This design was run with a modified .lib file in place of the original IHP SG13G2 PDK's. Gate delays, capacitances and power were changed (see the excerpt below), so these are not the results of the original IHP SG13G2. The PDK's .lef, .gds and wire RC files are unchanged.

## src/rtl/clint_pkg.sv

```systemverilog
// clint_pkg: register offsets, FSM encodings and byte-merge helper shared by the CLINT.
package clint_pkg;
    localparam logic [15:0] MSIP_OFF       = 16'h0000;
    localparam logic [15:0] MTIMECMP_OFF   = 16'h4000;
    localparam logic [15:0] MTIME_OFF      = 16'hBFF8;
    localparam logic [63:0] MTIMECMP_RESET = 64'hFFFF_FFFF_FFFF_FFFF;
    localparam logic [1:0]  ST_IDLE        = 2'd0;
    localparam logic [1:0]  ST_ACK         = 2'd1;
    localparam logic [1:0]  ST_RELEASE     = 2'd2;

    function automatic logic [63:0] merge_bytes(input logic [63:0] old_v, input logic [63:0] new_v,
                                                input logic [7:0] be);
        logic [63:0] r;
        for (int i = 0; i < 8; i++) r[i*8 +: 8] = be[i] ? new_v[i*8 +: 8] : old_v[i*8 +: 8];
        return r;
    endfunction
endpackage

```

## src/rtl/clint_prescaler.sv

```systemverilog
// clint_prescaler: emits a one-cycle tick every CLOCK_CYCLES clocks (constant 1 when CLOCK_CYCLES = 1).
module clint_prescaler #(
    parameter int CLOCK_CYCLES = 1
) (
    input  logic clock,
    input  logic reset,
    output logic tick
);
    localparam int CW = CLOCK_CYCLES > 1 ? $clog2(CLOCK_CYCLES) : 1;

    logic [CW-1:0] r_cnt;

    assign tick = r_cnt == CW'(CLOCK_CYCLES - 1);

    always_ff @(posedge clock) begin
        if (reset) r_cnt <= '0;
        else       r_cnt <= tick ? '0 : r_cnt + CW'(1);
    end
endmodule

```

## src/rtl/clint.sv

```systemverilog
// clint: core-local interruptor with msip/mtimecmp/mtime registers and prescaled mtime counter.
// Defining CLINT_TIMER_IRQ_EN adds a registered timer_irq output (mtime >= mtimecmp).
module clint
    import clint_pkg::*;
#(
    parameter int DATA_SIZE    = 32,
    parameter int CLOCK_CYCLES = 1
) (
    input  logic                   clock,
    input  logic                   reset,
    input  logic                   rd_en,
    input  logic                   wr_en,
    input  logic [15:0]            addr,
    input  logic [DATA_SIZE-1:0]   wr_data,
    input  logic [DATA_SIZE/8-1:0] byte_en,
    output logic [DATA_SIZE-1:0]   rd_data,
    output logic                   ack,
    output logic [DATA_SIZE-1:0]   msip,
    output logic [63:0]            mtime,
    output logic [63:0]            mtimecmp
`ifdef CLINT_TIMER_IRQ_EN
    ,
    output logic                   timer_irq
`endif
);
    logic [1:0]           r_state;
    logic                 r_msip;
    logic [63:0]          r_mtime;
    logic [63:0]          r_mtimecmp;
    logic [DATA_SIZE-1:0] r_rd_data;
    logic                 w_tick;
    logic                 w_req;
    logic                 w_wr;
    logic                 w_hi;
    logic [15:0]          w_word;
    logic                 w_sel_msip;
    logic                 w_sel_cmp;
    logic                 w_sel_time;
    logic [63:0]          w_wd;
    logic [7:0]           w_be;
    logic [63:0]          w_rd64;

    clint_prescaler #(.CLOCK_CYCLES(CLOCK_CYCLES)) u_prescaler (
        .clock(clock),
        .reset(reset),
        .tick (w_tick)
    );

    // Byte-lane bits of the offset are dropped; on a 32-bit bus addr[2] selects the high word.
    assign w_word     = addr & ~16'(DATA_SIZE / 8 - 1);
    assign w_hi       = (DATA_SIZE == 32) && addr[2];
    assign w_sel_msip = w_word == MSIP_OFF;
    assign w_sel_cmp  = (w_word & ~16'h0004) == MTIMECMP_OFF;
    assign w_sel_time = (w_word & ~16'h0004) == MTIME_OFF;
    assign w_req      = (r_state == ST_IDLE) && (rd_en || wr_en);
    assign w_wr       = w_req && wr_en;
    assign w_wd       = 64'(wr_data) << (w_hi ? 32 : 0);
    assign w_be       = 8'(byte_en) << (w_hi ? 4 : 0);
    assign w_rd64     = w_sel_msip ? 64'(r_msip) : w_sel_cmp ? r_mtimecmp : w_sel_time ? r_mtime : 64'h0;

    always_ff @(posedge clock) begin
        if (reset) begin
            r_state    <= ST_IDLE;
            r_msip     <= 1'b0;
            r_mtime    <= 64'h0;
            r_mtimecmp <= MTIMECMP_RESET;
            r_rd_data  <= '0;
        end else begin
            r_state <= r_state == ST_IDLE ? (w_req ? ST_ACK : ST_IDLE) :
                       r_state == ST_ACK  ? ST_RELEASE :
                       (rd_en || wr_en)   ? ST_RELEASE : ST_IDLE;
            if (w_req) r_rd_data <= wr_en ? '0 : DATA_SIZE'(w_rd64 >> (w_hi ? 32 : 0));
            if (w_wr && w_sel_msip && byte_en[0]) r_msip <= wr_data[0];
            if (w_wr && w_sel_cmp) r_mtimecmp <= merge_bytes(r_mtimecmp, w_wd, w_be);
            // A bus write beats the tick; unwritten bytes keep their pre-increment value.
            if (w_wr && w_sel_time) r_mtime <= merge_bytes(r_mtime, w_wd, w_be);
            else if (w_tick)        r_mtime <= r_mtime + 64'd1;
        end
    end

`ifdef CLINT_TIMER_IRQ_EN
    logic r_irq;

    always_ff @(posedge clock) begin
        if (reset) r_irq <= 1'b0;
        else       r_irq <= r_mtime >= r_mtimecmp;
    end

    assign timer_irq = r_irq;
`endif

    assign rd_data  = r_rd_data;
    assign ack      = r_state == ST_ACK;
    assign msip     = DATA_SIZE'(r_msip);
    assign mtime    = r_mtime;
    assign mtimecmp = r_mtimecmp;
endmodule

```

## config.mk

```make
export PLATFORM = ihp-sg13g2
export DESIGN_NAME = clint
export DESIGN_NICKNAME = d
export VERILOG_FILES = /design/src/rtl/clint_pkg.sv /design/src/rtl/clint_prescaler.sv /design/src/rtl/clint.sv
export SDC_FILE = /design/constraint.sdc
export NUM_CORES = 1
export LEC_CHECK = 0
export BUFFER_PORTS_ARGS = -buffer_cell sg13g2_buf_4
export CAP_MARGIN = 5
export CORE_MARGIN = 25
export CORE_UTILIZATION = 50
export CTS_CLUSTER_DIAMETER = 50
export DETAILED_ROUTE_END_ITERATION = 7
export LIB_FILES = /design/modified/sg13g2_stdcell_typ_1p20V_25C.lib
export MAX_ROUTING_LAYER = Metal4
export PLACE_DENSITY = 0.78
export SYNTH_ARGS = -nofsm -noshare
export SYNTH_HDL_FRONTEND = slang
export SYNTH_SLANG_ARGS = --single-unit
```

## constraint.sdc

```tcl
create_clock -name clock -period 1.7 [get_ports clock]
set_input_delay 0.34 -clock clock [delete_from_list [all_inputs] [get_ports clock]]
set_output_delay 0.34 -clock clock [all_outputs]
set_load 0.1 [all_outputs]
```

## ihp-sg13g2_excerpts/config.mk

```make
# Excerpt of ihp-sg13g2/config.mk
# The design's config.mk overrides what is set with ?=.
export DONT_USE_CELLS += \
sg13g2_lgcp_1 \
sg13g2_sighold \
sg13g2_slgcp_1 \
sg13g2_dfrbp_2
export IO_PLACER_V ?= Metal2
export IO_PLACER_H ?= Metal3
export CORE_MARGIN ?= 17.5
export PLACE_DENSITY ?= 0.65
export MIN_ROUTING_LAYER    ?= Metal2
export MAX_ROUTING_LAYER    ?= Metal5
```

## ihp-sg13g2_excerpts/tech.lef

```lef
# Excerpt of ihp-sg13g2/lef/sg13g2_tech.lef
LAYER Metal2
  TYPE ROUTING ;
  DIRECTION VERTICAL ;
  PITCH 0.48 ;
  WIDTH 0.20 ;
END Metal2
LAYER Metal3
  TYPE ROUTING ;
  DIRECTION HORIZONTAL ;
  PITCH 0.42 ;
  WIDTH 0.20 ;
END Metal3
LAYER Metal4
  TYPE ROUTING ;
  DIRECTION VERTICAL ;
  PITCH 0.48 ;
  WIDTH 0.20 ;
END Metal4
LAYER Metal5
  TYPE ROUTING ;
  DIRECTION HORIZONTAL ;
  PITCH 0.42 ;
  WIDTH 0.20 ;
END Metal5
# Excerpt of ihp-sg13g2/lef/sg13g2_stdcell.lef
SITE CoreSite
  CLASS CORE ;
  SIZE 0.48 BY 3.78 ;
END CoreSite
```

## ihp-sg13g2_excerpts/setRC.tcl

```tcl
# Excerpt of ihp-sg13g2/setRC.tcl
# Resistance in kohm and capacitance in pF, per um of wire. Final timing uses extracted values instead.
set_layer_rc -layer Metal2 -resistance 2.53519E-03 -capacitance 1.69121E-04
set_layer_rc -layer Metal3 -resistance 1.54329E-03 -capacitance 1.82832E-04
set_layer_rc -layer Metal4 -resistance 6.31424E-04 -capacitance 1.66454E-04
set_layer_rc -layer Metal5 -resistance 6.84051E-04 -capacitance 8.57431E-05
set_wire_rc -signal -resistance 2.07259E-03 -capacitance 1.73072E-04
set_wire_rc -clock -resistance 2.48603E-03 -capacitance 1.44812E-04
```

## ihp-sg13g2_excerpts/modified/cells.lib

```liberty
/* Modified .lib (not the original IHP SG13G2 values) */
/* Excerpt of the modified library that the flow read. It holds, for a selection of cell families,
   the type with the most instances after synthesis of the first run. It also covers part of the
   worst setup path after layout of the first run. Delay tables are given for some arcs of that
   path, cut to the rows and columns near its slews and loads. Where several tables fit an arc's
   edges, the slowest sets its delay; tables that set no delay on this path are left out. The other
   tables are samples, cut to their first index points. Other cells, attributes and tables are
   omitted. */
/* /design/modified/sg13g2_stdcell_typ_1p20V_25C.lib (modified) */
library (sg13g2_stdcell_typ_1p20V_25C) {
  delay_model : table_lookup;
  capacitive_load_unit (1,pf);
  leakage_power_unit : "1pW";
  time_unit : "1ns";
  voltage_unit : "1V";
  input_threshold_pct_fall : 50;
  input_threshold_pct_rise : 50;
  nom_voltage : 1.2;
  output_threshold_pct_fall : 50;
  output_threshold_pct_rise : 50;
  slew_lower_threshold_pct_fall : 20;
  slew_lower_threshold_pct_rise : 20;
  slew_upper_threshold_pct_fall : 80;
  slew_upper_threshold_pct_rise : 80;
  power_lut_template (POWER_7x7ds1) {
    variable_1 : input_transition_time;
    variable_2 : total_output_net_capacitance;
  }
  lu_table_template (TIMING_DELAY_7x7ds1) {
    variable_1 : input_net_transition;
    variable_2 : total_output_net_capacitance;
  }
  power_lut_template (passive_POWER_7x1ds1) {
    variable_1 : input_transition_time;
  }
  cell (sg13g2_a21oi_1) {
    area : 9.072;
    cell_leakage_power : 273.6;
    pin (Y) {
      direction : "output";
      function : "!((A1*A2)+B1)";
      max_capacitance : 0.3;
    }
    pin (A1) {
      direction : "input";
      capacitance : 0.00322489;
    }
    pin (A2) {
      direction : "input";
      capacitance : 0.00326295;
    }
    pin (B1) {
      direction : "input";
      capacitance : 0.00307977;
    }
  }
  cell (sg13g2_a221oi_1) {
    area : 14.5152;
    pin (Y) {
      direction : "output";
      function : "!((A1*A2)+(B1*B2)+C1)";
      max_capacitance : 0.3;
      timing () {
        related_pin : "B1";
        timing_sense : negative_unate;
        timing_type : combinational;
        when : "(A1 * !A2 * B2 * !C1)";
        cell_rise (TIMING_DELAY_7x7ds1) {
          index_1 ("0.0186, 0.0966");
          index_2 ("0.001, 0.0234");
          values ( \
            "0.0897095, 0.278458", \
            "0.114779, 0.306393" \
          );
        }
      }
    }
    pin (A1) {
      direction : "input";
      capacitance : 0.00317421;
    }
    pin (A2) {
      direction : "input";
      capacitance : 0.00321264;
    }
    pin (B1) {
      direction : "input";
      capacitance : 0.00312925;
    }
    pin (B2) {
      direction : "input";
      capacitance : 0.00323203;
    }
    pin (C1) {
      direction : "input";
      capacitance : 0.00305581;
    }
  }
  cell (sg13g2_and2_1) {
    area : 9.072;
    cell_leakage_power : 250.45;
    pin (X) {
      direction : "output";
      function : "(A*B)";
      max_capacitance : 0.3;
      timing () {
        related_pin : "A";
        timing_sense : positive_unate;
        timing_type : combinational;
        cell_rise (TIMING_DELAY_7x7ds1) {
          index_1 ("0.0186, 0.0966, 0.174");
          index_2 ("0.001, 0.0234, 0.039");
          values ( \
            "0.0583418, 0.118872, 0.157331", \
            "0.0866687, 0.148056, 0.186447", \
            "0.105258, 0.167372, 0.205962" \
          );
        }
      }
    }
    pin (A) {
      direction : "input";
      capacitance : 0.00289852;
    }
    pin (B) {
      direction : "input";
      capacitance : 0.00289118;
    }
  }
  cell (sg13g2_buf_1) {
    area : 7.2576;
    cell_leakage_power : 318.816;
    pin (X) {
      direction : "output";
      function : "A";
      max_capacitance : 0.3;
      internal_power () {
        related_pin : "A";
        rise_power (POWER_7x7ds1) {
          index_1 ("0.0186, 0.0966, 0.174");
          index_2 ("0.001, 0.0234, 0.039");
          values ( \
            "0.00411438, 0.00440958, 0.004402", \
            "0.003919, 0.00416096, 0.00421626", \
            "0.00394635, 0.00412385, 0.00413006" \
          );
        }
      }
    }
    pin (A) {
      direction : "input";
      capacitance : 0.00230866;
    }
  }
  cell (sg13g2_buf_2) {
    area : 9.072;
    pin (X) {
      direction : "output";
      function : "A";
      max_capacitance : 0.6;
      timing () {
        related_pin : "A";
        timing_sense : positive_unate;
        timing_type : combinational;
        cell_fall (TIMING_DELAY_7x7ds1) {
          index_1 ("0.0186, 0.0966, 0.174");
          index_2 ("0.001, 0.0468, 0.078");
          values ( \
            "0.0427334, 0.0857976, 0.110394", \
            "0.0681301, 0.112104, 0.13676", \
            "0.0848274, 0.130135, 0.154898" \
          );
        }
      }
    }
    pin (A) {
      direction : "input";
      capacitance : 0.00267165;
    }
  }
  cell (sg13g2_dfrbpq_1) {
    area : 48.9888;
    cell_leakage_power : 1061.87;
    pin (Q) {
      direction : "output";
      function : "IQ";
      max_capacitance : 0.3;
    }
    pin (CLK) {
      direction : "input";
      capacitance : 0.00246502;
      internal_power () {
        rise_power (passive_POWER_7x1ds1) {
          index_1 ("0.0186, 0.0966");
          values ( \
            "0.00905838, 0.00874161" \
          );
        }
      }
    }
    pin (D) {
      direction : "input";
      capacitance : 0.00126346;
    }
    pin (RESET_B) {
      direction : "input";
      capacitance : 0.00452713;
    }
    ff (IQ,IQN) {
      clear : "RESET_B'";
      clocked_on : "CLK";
      next_state : "D";
    }
  }
  cell (sg13g2_dfrbpq_2) {
    area : 50.8032;
    pin (Q) {
      direction : "output";
      function : "IQ";
      max_capacitance : 0.6;
      timing () {
        related_pin : "CLK";
        timing_sense : non_unate;
        timing_type : rising_edge;
        cell_rise (TIMING_DELAY_7x7ds1) {
          index_1 ("0.0186, 0.0966");
          index_2 ("0.0468, 0.078");
          values ( \
            "0.174649, 0.206447", \
            "0.202053, 0.233827" \
          );
        }
      }
    }
    pin (CLK) {
      direction : "input";
      capacitance : 0.00247336;
    }
    pin (D) {
      direction : "input";
      capacitance : 0.00126672;
    }
    pin (RESET_B) {
      direction : "input";
      capacitance : 0.00456634;
    }
    ff (IQ,IQN) {
      clear : "RESET_B'";
      clocked_on : "CLK";
      next_state : "D";
    }
  }
  cell (sg13g2_inv_1) {
    area : 5.4432;
    cell_leakage_power : 165.068;
    pin (Y) {
      direction : "output";
      function : "!(A)";
      max_capacitance : 0.3;
      timing () {
        related_pin : "A";
        timing_sense : negative_unate;
        timing_type : combinational;
        cell_rise (TIMING_DELAY_7x7ds1) {
          index_1 ("0.0186, 0.0966, 0.174");
          index_2 ("0.001, 0.0234");
          values ( \
            "0.0242663, 0.100178", \
            "0.0470034, 0.150307", \
            "0.058362, 0.190015" \
          );
        }
      }
    }
    pin (A) {
      direction : "input";
      capacitance : 0.00289612;
    }
  }
  cell (sg13g2_mux2_1) {
    area : 18.144;
    cell_leakage_power : 369.509;
    pin (X) {
      direction : "output";
      function : "(!S*A0)+(S*A1)";
      max_capacitance : 0.3;
      timing () {
        related_pin : "A0";
        timing_sense : positive_unate;
        timing_type : combinational;
        cell_rise (TIMING_DELAY_7x7ds1) {
          index_1 ("0.0186, 0.0966, 0.174");
          index_2 ("0.001, 0.0234");
          values ( \
            "0.0707639, 0.134018", \
            "0.102573, 0.166126", \
            "0.12422, 0.188572" \
          );
        }
      }
      internal_power () {
        related_pin : "S";
        rise_power (POWER_7x7ds1) {
          index_1 ("0.0186, 0.0966");
          index_2 ("0.001, 0.0234");
          values ( \
            "0.00481069, 0.00501241", \
            "0.00476228, 0.00495377" \
          );
        }
      }
    }
    pin (A0) {
      direction : "input";
      capacitance : 0.00344788;
    }
    pin (A1) {
      direction : "input";
      capacitance : 0.00357692;
    }
    pin (S) {
      direction : "input";
      capacitance : 0.00626238;
    }
  }
  cell (sg13g2_nand2_1) {
    area : 7.2576;
    cell_leakage_power : 138.93;
    pin (Y) {
      direction : "output";
      function : "!(A*B)";
      max_capacitance : 0.3;
    }
    pin (A) {
      direction : "input";
      capacitance : 0.00389601;
    }
    pin (B) {
      direction : "input";
      capacitance : 0.00402046;
    }
  }
  cell (sg13g2_nand4_1) {
    area : 10.8864;
    pin (Y) {
      direction : "output";
      function : "!(A*B*C*D)";
      max_capacitance : 0.3;
      timing () {
        related_pin : "B";
        timing_sense : negative_unate;
        timing_type : combinational;
        cell_fall (TIMING_DELAY_7x7ds1) {
          index_1 ("0.0966, 0.174");
          index_2 ("0.001, 0.0234");
          values ( \
            "0.123323, 0.357156", \
            "0.146731, 0.395726" \
          );
        }
      }
    }
    pin (A) {
      direction : "input";
      capacitance : 0.00387589;
    }
    pin (B) {
      direction : "input";
      capacitance : 0.00406396;
    }
    pin (C) {
      direction : "input";
      capacitance : 0.00408924;
    }
    pin (D) {
      direction : "input";
      capacitance : 0.00404911;
    }
  }
  cell (sg13g2_nor2_1) {
    area : 7.2576;
    cell_leakage_power : 113.605;
    pin (Y) {
      direction : "output";
      function : "!(A+B)";
      max_capacitance : 0.3;
    }
    pin (A) {
      direction : "input";
      capacitance : 0.00316231;
    }
    pin (B) {
      direction : "input";
      capacitance : 0.00303582;
    }
  }
  cell (sg13g2_nor3_1) {
    area : 9.072;
    pin (Y) {
      direction : "output";
      function : "!(A+B+C)";
      max_capacitance : 0.3;
      timing () {
        related_pin : "C";
        timing_sense : negative_unate;
        timing_type : combinational;
        cell_fall (TIMING_DELAY_7x7ds1) {
          index_1 ("0.0186, 0.0966, 0.174");
          index_2 ("0.001, 0.0234");
          values ( \
            "0.0281596, 0.0865023", \
            "0.0559596, 0.140943", \
            "0.0705762, 0.181469" \
          );
        }
      }
    }
    pin (A) {
      direction : "input";
      capacitance : 0.00313142;
    }
    pin (B) {
      direction : "input";
      capacitance : 0.00314315;
    }
    pin (C) {
      direction : "input";
      capacitance : 0.00301471;
    }
  }
  cell (sg13g2_o21ai_1) {
    area : 9.072;
    cell_leakage_power : 319.133;
    pin (Y) {
      direction : "output";
      function : "!((A1+A2)*B1)";
      max_capacitance : 0.3;
      timing () {
        related_pin : "A1";
        timing_sense : negative_unate;
        timing_type : combinational;
        cell_rise (TIMING_DELAY_7x7ds1) {
          index_1 ("0.0186, 0.0966, 0.174");
          index_2 ("0.001, 0.0234");
          values ( \
            "0.0655047, 0.219154", \
            "0.0934413, 0.250911", \
            "0.111606, 0.27809" \
          );
        }
      }
    }
    pin (A1) {
      direction : "input";
      capacitance : 0.00370871;
    }
    pin (A2) {
      direction : "input";
      capacitance : 0.00367466;
    }
    pin (B1) {
      direction : "input";
      capacitance : 0.00353059;
    }
  }
  cell (sg13g2_or3_1) {
    area : 12.7008;
    pin (X) {
      direction : "output";
      function : "(A+B+C)";
      max_capacitance : 0.3;
      timing () {
        related_pin : "A";
        timing_sense : positive_unate;
        timing_type : combinational;
        cell_fall (TIMING_DELAY_7x7ds1) {
          index_1 ("0.0186, 0.0966");
          index_2 ("0.001, 0.0234");
          values ( \
            "0.0944051, 0.147615", \
            "0.113581, 0.166901" \
          );
        }
      }
    }
    pin (A) {
      direction : "input";
      capacitance : 0.00267206;
    }
    pin (B) {
      direction : "input";
      capacitance : 0.00260346;
    }
    pin (C) {
      direction : "input";
      capacitance : 0.00247517;
    }
  }
  cell (sg13g2_or4_1) {
    area : 14.5152;
    cell_leakage_power : 369.845;
    pin (X) {
      direction : "output";
      function : "(A+B+C+D)";
      max_capacitance : 0.3;
    }
    pin (A) {
      direction : "input";
      capacitance : 0.00266549;
    }
    pin (B) {
      direction : "input";
      capacitance : 0.00257206;
    }
    pin (C) {
      direction : "input";
      capacitance : 0.00253832;
    }
    pin (D) {
      direction : "input";
      capacitance : 0.00245376;
    }
  }
  cell (sg13g2_tiehi) {
    area : 7.2576;
    cell_leakage_power : 101.035;
    pin (L_HI) {
      direction : "output";
      function : "1";
    }
  }
  cell (sg13g2_xnor2_1) {
    area : 14.5152;
    cell_leakage_power : 426.54;
    pin (Y) {
      direction : "output";
      function : "!(A^B)";
      max_capacitance : 0.3;
      timing () {
        related_pin : "A";
        timing_sense : non_unate;
        timing_type : combinational;
        cell_rise (TIMING_DELAY_7x7ds1) {
          index_1 ("0.0186, 0.0966, 0.174");
          index_2 ("0.001, 0.0234");
          values ( \
            "0.0647314, 0.221834", \
            "0.097506, 0.260114", \
            "0.117866, 0.293177" \
          );
        }
      }
    }
    pin (A) {
      direction : "input";
      capacitance : 0.00708346;
    }
    pin (B) {
      direction : "input";
      capacitance : 0.00641127;
    }
  }
}
```

Results with the modified .lib:
# == Cells and area after synthesis of the first run, for the excerpt's cell types ==
# synth_cells_by_type
lib_cell,n,area_um2
dfrbpq_1,164,8034.2
buf_1,147,1066.9
nor2_1,122,885.4
nand2_1,100,725.8
a21oi_1,98,889.1
o21ai_1,93,843.7
mux2_1,55,997.9
nand4_1,40,435.5
and2_1,37,335.7
inv_1,37,201.4
nor3_1,33,299.4
a221oi_1,25,362.9
or4_1,5,72.6
buf_2,5,45.4
or3_1,3,38.1
xnor2_1,1,14.5
tiehi,1,7.3
types not in the excerpt (16),276,2937.6
total,1242,18193.0

# == Cell delays on the worst setup path of the routed design of the first run ==
# Extracted parasitics: loads include the wires, and delays are computed at the effective capacitance, not at the whole load.
# layout_launch
kind,register -> register
launch_clk_at_ns,0.2491
# layout_arcs
lib_cell,arc,edge_in_out,wire_delay_in_ns,input_transition_ns,output_load_pF,cell_delay_ns
dfrbpq_2,CLK -> Q,rise -> rise,0.0000,0.0181,0.0475,0.1747
nand4_1,D -> Y,rise -> fall,0.0007,0.0756,0.0036,0.1563
buf_2,A -> X,fall -> fall,0.0000,0.1057,0.0182,0.0865
buf_1,A -> X,fall -> fall,0.0005,0.0293,0.0185,0.0703
or3_1,A -> X,fall -> fall,0.0001,0.0459,0.0070,0.1152
nor4_1,C -> Y,fall -> rise,0.0001,0.0323,0.0106,0.2546
buf_1,A -> X,rise -> rise,0.0001,0.2779,0.0390,0.1642
nand4_1,B -> Y,rise -> fall,0.0012,0.1156,0.0064,0.1864
buf_1,A -> X,fall -> fall,0.0000,0.1422,0.0185,0.0992
a221oi_1,B1 -> Y,fall -> rise,0.0004,0.0473,0.0055,0.1369
nor3_1,C -> Y,rise -> fall,0.0000,0.1271,0.0037,0.0732
# layout_capture
arrival_time_ns,1.7698
t_required_ns,1.8676
setup_slack_ns,0.0978

Results with the modified .lib:
==> results of run 1 <==
[layout make-up]
type	count	share of cell area, %
Multi-Input combinational cell	886	35.5
Sequential cell	164	32.6
Timing Repair Buffer	407	18.9
Clock buffer	61	6.45
Tie cell	196	5.74
Inverter	37	0.812
[Yosys cell counts (all sizes together) (28+ instances only)]
| cell type | number |
|---|---|
| inv | 37 |
| a22oi | 47 |
| nand2 | 102 |
| nor2 | 122 |
| nor4 | 28 |
| nand4 | 40 |
| nand2b | 40 |
| nor3 | 34 |
| and2 | 37 |
| mux2 | 55 |
| a21oi | 98 |
| nand3 | 60 |
| buf | 153 |
| dfrbpq | 164 |
| nor2b | 40 |
| o21ai | 93 |
[critical path: cells and delay by family (launching register included)]
family          cells  cell delay (ns)
simple gates        5             0.79
buf+inv             4             0.42
flops               1             0.17
compound gates      1             0.14
[cell families (layout without fill, tap and decap cells)]
logic type	after synthesis	in the layout	share of synthesized area (%)
flip-flops	164	164	44.2
other	2	196	0.0798
AO/OA/AOI/OAI	286	286	15.9
XOR/XNOR	1	1	0.0798
AND/OR/NAND/NOR	544	544	26.8
buffers and inverters	190	505	7.47
multiplexers	55	55	5.49
[report_power, final]
group,internal (mW),switching (mW),total [mW]
clock network,2.07,1.31,3.38
logic,0.108,0.471,0.580
registers,4.13,0.0141,4.15
[timing repair]
action,4_1_cts,5_1_grt
endpoints found under the setup margin,0,19
gates resized for setup,0,2
setup buffers,0,8
[worst paths after layout]
kind,slack [ns],cells after the start,to
worst max-delay path,0.1,10,mtime[59]
worst min register to register,0.25,2,rd_data[25]
worst min-delay path,0.21,2,rd_data[29]
worst max register to register,0.1,10,mtime[59]
[state kept, by name (all words and copies together), names as in the netlist]
register,count
mtime,64
r_msip,1
rd_data,32
r_state,2
mtimecmp,64
u_prescaler.r_cnt,1
[metrics by stage]
stage               hold WS [ns]  worst slack (ns)  TNS, ns
floorplan                  0.246           -0.0491  -0.0631
global placement           0.242           0.00726        0
detailed placement         0.246           -0.0636   -0.347
CTS                        0.188            0.0143        0
global route               0.174           0.00774        0
finish                     0.206            0.0978        0
[per-layer routing]
layer	wire length [um]	share of wire, %	GRT usage [%]	vias to the layer above
Metal5	0	0	-	-
Metal4	3180	6.0	0.696	0
Metal2	26500	50	29.3	4884
Metal1	-	-	-	5272
Metal3	23100	44	18.3	502
==> impl_metrics.tcl, run 1 <==
set metrics [dict create \
    status "finished with violations" \
    violations "fanout limit" \
    grt_antenna_before_repair 0 \
    layout-drive-gt1-share_pct 20.2 \
    ff_latch_area_sq_um 8090 \
    ioPinCount 249 \
    crit_chain "nand4_1, buf_2, buf_1, or3_1, nor4_1, buf_1, nand4_1, buf_1, a221oi_1, nor3_1" \
    maxCapViolations 0 \
    synthToLayoutAreaGrowth_pct 36.3 \
    dr.pass1.iters 5 \
    clk_pin_slew_ns 0.02 \
    ys.flop_type "dfrbpq_1" \
    wire_per_inst_um 30.2 \
    routed-via-count 10700 \
    grt_max_degree 17 \
    grt_use_total_pct 16.3 \
    cp.required_ns 1.87 \
    cp.arrival_ns 1.77 \
    ys_seq_area_share_pct 44.2 \
    vias_per_cell 6.09 \
    multi_input_area_sq_um 8790 \
    die_y_um 241 \
    overflow 0 \
    slew_headroom_pct 87.7 \
    synth_top_area_cell "dfrbpq_1" \
    cts-root-buf "buf_8" \
    finClkSkew_ns 0.0205 \
    worstReg2RegStart "mtime[29]" \
    max_stage_delay_ns 0.25 \
    fin_nets 1797 \
    place_inst 1682 \
    max_freq_ghz 0.624 \
    yosys.area.top_type_share_pct 44.2 \
    syn_avg_cell_area_sq_um 14.6 \
    min-delay-start "reset" \
    clk_path_buf_depth 3 \
    gp_congestion 0.701 \
    p_total_mw 8.11 \
    dieArea_sq_um 58000 \
    routed_wl_um 52800 \
    grt_pass1_wl_um 78400 \
    initial_core_util_pct 50.6 \
    die_w_um 241 \
    slew_violations 0 \
    ir_drop_v 0.00770 \
    dp_hpwl_um 42600 \
    fillCellCount 1763 \
    finalSetupViolCount 0 \
    hold_viol 0 \
    clock-sinks 164 \
    cp-startpoint "mtime[29]" \
    end_kind "flip-flop" \
    drv_fanout 1 \
    syn-cell-area_sq_um 18200 \
    rows 50 \
    hold_path.class "input port to flip-flop" \
    postCtsHoldBufs 0 \
    tap_cells 0 \
    stdcell_count 1751 \
    critPathKind "flip-flop to flip-flop" \
    drcViolationCount 0 \
    drt_iter0_drc 850 \
    final_cell_mix "buf_4 (224), tiehi (164), buf_1 (159), dfrbpq_1 (134), nor2_1 (121)" \
    synth_cell_types 33 \
    min_period_ns 1.60 \
    drtAntennaViolNets 0 \
    fin_util_pct 69.0 \
    rsz0062_at_grt "false" \
    final_common_cell "buf_4" \
    critPathMaxFanout 8 \
    placed_cell_area_sq_um 23100 \
    antenna_cells 0 \
    fin_area_sq_um 24800 \
    clkLatencyLatePin_ns 0.26 \
    yosysWarningCount 1 \
    first_global_vias 10400 \
    tightest_slew_ns 0.308 \
    start_kind "flip-flop" \
    leakage_nw 1720 \
    coreArea_sq_um 35900 \
    cpMostUsedCell "buf_1" \
    slowest_stage "nor4_1" \
    power_density_nw_per_um2 327 \
    numCtsBuffers 49 \
    synthTopCellsByArea "dfrbpq_1 (44%), buf_1 (5.9%), mux2_1 (5.5%)" \
    synth_seq_cells 164 \
    cts-htree-levels 5 \
    fin_crit_sh_pct 94.2 \
    syn_inst 1242 \
    cts_tree "done" \
    portBuffers 215 \
]
(Power assumes the default switching activity.)
==> inputs of run 2 (changes only) <==
--- a/config.mk
+++ b/config.mk
@@ -13,7 +13,7 @@
 export DETAILED_ROUTE_END_ITERATION = 7
 export LIB_FILES = /design/modified/sg13g2_stdcell_typ_1p20V_25C.lib
 export MAX_ROUTING_LAYER = Metal4
-export PLACE_DENSITY = 0.78
+export PLACE_DENSITY = 0.77
 export SYNTH_ARGS = -nofsm -noshare
 export SYNTH_HDL_FRONTEND = slang
 export SYNTH_SLANG_ARGS = --single-unit
Results with the modified .lib:
==> run 2 against run 1 <==
The flow still finishes with violations (fanout limit). Via count fell by 1.3%. First-iteration DRC count fell by 3.4%. Utilization fell by 0.071 points. Routed wire length fell by 1.1%. Design area fell by 0.10%. Fmax rose by 3.2%. Register-to-register slack improved by 0.05 ns. Clock skew fell by 0.010 ns. Non-clock buffer count did not move. Sequential share of layout area barely moved. Worst setup slack improved by 0.049 ns. Critical endpoint is now mtime[52]. Largest cell class unchanged. Highest routed layer unchanged.
==> impl_metrics.tcl, run 2 (synthesis gave the netlist of run 1 again) <==
set metrics [dict create \
    antenna_cells 0 \
    gp_congestion 0.708 \
    critPathKind "flip-flop to flip-flop" \
    tap_cells 0 \
    cts-root-buf "buf_8" \
    p_total_mw 8.11 \
    clkLatencyLatePin_ns 0.25 \
    maxCapViolations 0 \
    layout-drive-gt1-share_pct 19.6 \
    numCtsBuffers 49 \
    routed-via-count 10500 \
    drcViolationCount 0 \
    grt_max_degree 17 \
    die_y_um 241 \
    critPathTopFamily "simple AND/OR/NAND/NOR gates" \
    cts-htree-levels 5 \
    hold_slack_ns 0.211 \
    ff_latch_area_sq_um 8090 \
    grt_pass1_wl_um 77800 \
    slew_headroom_pct 88.3 \
    clk_path_buf_depth 3 \
    path_buf_inv 1 \
    dp_hpwl_um 42400 \
    min_period_ns 1.55 \
    first_global_vias 10400 \
    final_cell_mix "buf_4 (223), buf_1 (167), tiehi (164), dfrbpq_1 (134), nor2_1 (122)" \
    fin_util_pct 69.0 \
    end_kind "flip-flop" \
    fillCellCount 1783 \
    place_inst 1685 \
    cp.required_ns 1.85 \
    stdcell_count 1750 \
    synthToLayoutAreaGrowth_pct 36.2 \
    tightest_slew_ns 0.293 \
    finClkSkew_ns 0.0104 \
    wire_per_inst_um 29.9 \
    status "finished with violations" \
    clk_pin_slew_ns 0.02 \
    drtAntennaViolNets 0 \
    drt_iter0_drc 821 \
    dr.pass1.iters 6 \
    pre_cts_ws_ns 0.0160 \
    overflow 0 \
    coreArea_sq_um 35900 \
    slew_violations 0 \
    slowest_stage "nor4_2" \
    multi_input_area_sq_um 8800 \
    rsz0062_at_grt "false" \
    max_stage_delay_ns 0.28 \
    hold_viol 0 \
    max_freq_ghz 0.644 \
    die_w_um 241 \
    start_kind "flip-flop" \
    cp.arrival_ns 1.70 \
    initial_core_util_pct 50.6 \
    hold_path.class "input port to flip-flop" \
    crit_chain "nand3_1, nor4_2, nand4_1, buf_1, nor3_1, o21ai_1, a221oi_1" \
    critPathMaxFanout 6 \
    power_density_nw_per_um2 327 \
    fin_crit_sh_pct 91.4 \
    clock-sinks 164 \
    cts_tree "done" \
    final_common_cell "buf_4" \
    ir_drop_v 0.0113 \
    violations "fanout limit" \
    routed_wl_um 52300 \
    dieArea_sq_um 58000 \
    finalSetupViolCount 0 \
    leakage_nw 1710 \
    grt_antenna_before_repair 0 \
    fin_ws_ns 0.147 \
    rows 50 \
    ioPinCount 249 \
    postCtsHoldBufs 0 \
    fin_nets 1797 \
    vias_per_cell 6.01 \
    grt_use_total_pct 16.2 \
    portBuffers 215 \
    drv_fanout 1 \
]
## run 2: final cells by class
class | count | share of cell area [%]
Tie cell | 196 | 5.74
Timing Repair Buffer | 407 | 18.9
Inverter | 37 | 0.813
Sequential cell | 164 | 32.6
Multi-Input combinational cell | 886 | 35.5
Clock buffer | 60 | 6.42
## run 2: where the power goes
part           total (mW)  switching [mW]  internal (mW)
logic               0.575           0.466          0.109
registers            4.15          0.0151           4.13
clock network        3.38            1.31           2.07
## run 2: repair_timing
action	in CTS	in global routing
setup endpoints to repair	0	6
resized for setup	0	1
setup buffers	0	5
## run 2: stage by stage
stage / TNS [ns] / cell area [sq um]
3_5_place_dp: 0 / 23100
5_1_grt: 0 / 24800
3_3_place_gp: 0 / 23100
4_1_cts: 0 / 24700
6_report: 0 / 24800
2_1_floorplan: -0.0631 / 19700
## run 2: worst paths after layout
path | from | to | slack (ns) | depth (start not counted)
hold reg to reg | rd_data[13] | rd_data[13] | 0.25 | 2
setup reg to reg | mtime[39] | mtime[52] | 0.15 | 7
hold / removal | reset | mtime[28] | 0.21 | 2
setup / recovery | mtime[39] | mtime[52] | 0.15 | 7
## run 2: metal layers
layer   GRT usage (%)  wire, um
Metal2           28.9     26100
Metal3           18.5     23200
Metal4          0.614      2970
Metal5              -         0
==> inputs of run 3 (changes only) <==
--- a/config.mk
+++ b/config.mk
@@ -7,13 +7,14 @@
 export LEC_CHECK = 0
 export BUFFER_PORTS_ARGS = -buffer_cell sg13g2_buf_4
 export CAP_MARGIN = 5
-export CORE_MARGIN = 25
-export CORE_UTILIZATION = 50
+export CORE_MARGIN = 30
+export CORE_UTILIZATION = 55
 export CTS_CLUSTER_DIAMETER = 50
 export DETAILED_ROUTE_END_ITERATION = 7
+export GPL_TIMING_DRIVEN = 0
 export LIB_FILES = /design/modified/sg13g2_stdcell_typ_1p20V_25C.lib
 export MAX_ROUTING_LAYER = Metal4
-export PLACE_DENSITY = 0.77
+export PLACE_DENSITY = 0.81
 export SYNTH_ARGS = -nofsm -noshare
 export SYNTH_HDL_FRONTEND = slang
 export SYNTH_SLANG_ARGS = --single-unit
==> constraint.sdc (replaced) <==
create_clock -name clock -period 1.9 [get_ports clock]
set_input_delay 0.38 -clock clock [delete_from_list [all_inputs] [get_ports clock]]
set_output_delay 0.38 -clock clock [all_outputs]
set_load 0.1 [all_outputs]
Results with the modified .lib:
==> run 3 against run 2 <==
The flow finishes with violations (fanout limit, setup timing). Design area rose by 1.2%. Critical path depth rose by 2. Register-to-register slack got worse by 0.06 ns. Global-route usage rose by 3.4 points. Power fell by 10%. Non-clock buffer count rose by 63. Combinational power rose by 2%. Sequential share of layout area fell by 0.61 points. Final cell count rose by 3.3%. Largest cell class unchanged. Highest routed layer unchanged.
==> impl_metrics.tcl, run 3 (synthesis gave the netlist of run 1 again) <==
set metrics [dict create \
    status "finished with violations" \
    violations "fanout limit, setup timing" \
    drt_iter0_drc 1265 \
    multi_input_area_sq_um 8850 \
    fillCellCount 1487 \
    drtAntennaViolNets 0 \
    tns_ns -0.0951 \
    ir_drop_v 0.00655 \
    cp.arrival_ns 2.08 \
    cts-htree-levels 5 \
    min_path_cells 2 \
    grt_max_degree 17 \
    routed-via-count 11700 \
    drv_fanout 1 \
    grt_antenna_before_repair 0 \
    cts-root-buf "buf_8" \
    r2r_setup_slack_ns 0.09 \
    wire_per_inst_um 35.6 \
    first_global_vias 11100 \
    fin_util_pct 76.2 \
    overflow 0 \
    ioPinCount 249 \
    clock-sinks 164 \
    hold_end "rd_data[29]" \
    max_stage_delay_ns 0.44 \
    numCtsBuffers 49 \
    routed_wl_um 64400 \
    fin_ws_ns -0.0515 \
    slew_headroom_pct 68.6 \
    stdcell_count 1807 \
    leakage_nw 1370 \
    hold_viol 0 \
    r2r_cells 7 \
    layout-drive-gt1-share_pct 17.4 \
    gp_congestion 0.716 \
    postCtsHoldBufs 0 \
    cp.required_ns 2.02 \
    crit_chain "buf_4, nand4_1, buf_1, nor4_2, buf_1, nand4_1, nand2_2, o21ai_1, nor4_1" \
    drcViolationCount 0 \
    grt_use_total_pct 19.6 \
    dieArea_sq_um 58500 \
    die_w_um 242 \
    fin_crit_sh_pct 103 \
    portBuffers 210 \
    max_freq_ghz 0.512 \
    critPathMaxFanout 8 \
    ff_latch_area_sq_um 8040 \
    cts_tree "done" \
    finalSetupViolCount 3 \
    maxCapViolations 0 \
    tap_cells 0 \
    coreArea_sq_um 32900 \
    initial_core_util_pct 55.3 \
    hold_slack_ns 0.248 \
    r2r_end "mtime[30]" \
    end_kind "flip-flop" \
    tightest_slew_ns 0.788 \
    start_kind "input port" \
    antenna_cells 0 \
    die_y_um 242 \
    critPathKind "input port to flip-flop" \
    min_period_ns 1.95 \
    pre_cts_ws_ns -0.774 \
    vias_per_cell 6.49 \
    clkLatencyLatePin_ns 0.25 \
    hold_path.class "flip-flop to flip-flop" \
    final_common_cell "buf_1" \
    worstReg2RegStart "r_state[1]" \
    clk_path_buf_depth 3 \
    place_inst 1722 \
    fin_nets 1860 \
    dp_hpwl_um 52100 \
    dr.pass1.iters 5 \
    slew_violations 0 \
    synthToLayoutAreaGrowth_pct 37.8 \
    slowest_stage "nand4_1" \
    clk_pin_slew_ns 0.02 \
    min-delay-start "rd_data[29]" \
    rows 48 \
    finClkSkew_ns 0.00664 \
    power_density_nw_per_um2 290 \
    grt_pass1_wl_um 90600 \
    final_cell_mix "buf_1 (232), buf_4 (210), tiehi (164), dfrbpq_1 (163), nor2_1 (121)" \
]
run 3: cell type report:
cell class | count | area share, %
buffer | 153 | 4.63
clock buffer | 54 | 6.17
timing repair buffer | 317 | 15.4
inverter | 37 | 0.803
sequential | 164 | 32.0
multi-input combinational | 886 | 35.3
tie | 196 | 5.67
run 3: what timing repair did:
action | 4_1_cts | 5_1_grt
pin swaps | 10 | 9
setup buffers | 18 | 13
endpoints found under the setup margin | 73 | 54
resized for setup | 3 | 16
hold endpoints to repair | 0 | 0
run 3: per-layer routing:
| layer | wire length (um) | GRT usage, % |
|---|---|---|
| Metal2 | 27600 | 32.5 |
| Metal3 | 29400 | 22.9 |
| Metal4 | 7330 | 2.36 |
| Metal5 | 0 | - |
run 3: per-stage QoR:
| step | instance area (sq um) | power (mW) |
|---|---|---|
| final | 25100 | 7.28 |
| after global routing | 25100 | 7.46 |
| after CTS | 24900 | 7.24 |
| after detailed placement | 23200 | 4.28 |
| after global placement | 22700 | 4.24 |
| after floorplan | 19600 | 4.06 |
run 3: worst max-delay path: cells and delay by family:
kind / cells / cell delay [ns]
and+or+nand+nor: 5 / 1.28
buffers and inverters: 3 / 0.29
AOI/OAI and AO/OA: 1 / 0.12
run 3: worst max path at each step:
stage | startpoint | to | slack (ns) | depth (start not counted)
after global routing | addr[4] | mtime[16] | -0.06 | 12
after floorplan | mtime[9] | mtime[44] | 0.001 | 8
after CTS | addr[12] | mtime[2] | 0.001 | 14
after detailed placement | addr[9] | mtime[30] | -0.77 | 12
after global placement | addr[5] | mtime[43] | -0.60 | 9
final | addr[4] | mtime[30] | -0.05 | 9
run 3: where the power goes:
part	total [mW]	internal, mW	switching (mW)
sequential	3.71	3.70	0.0103
clock	2.98	1.82	1.16
combinational	0.589	0.103	0.485
total	7.28	5.62	1.65
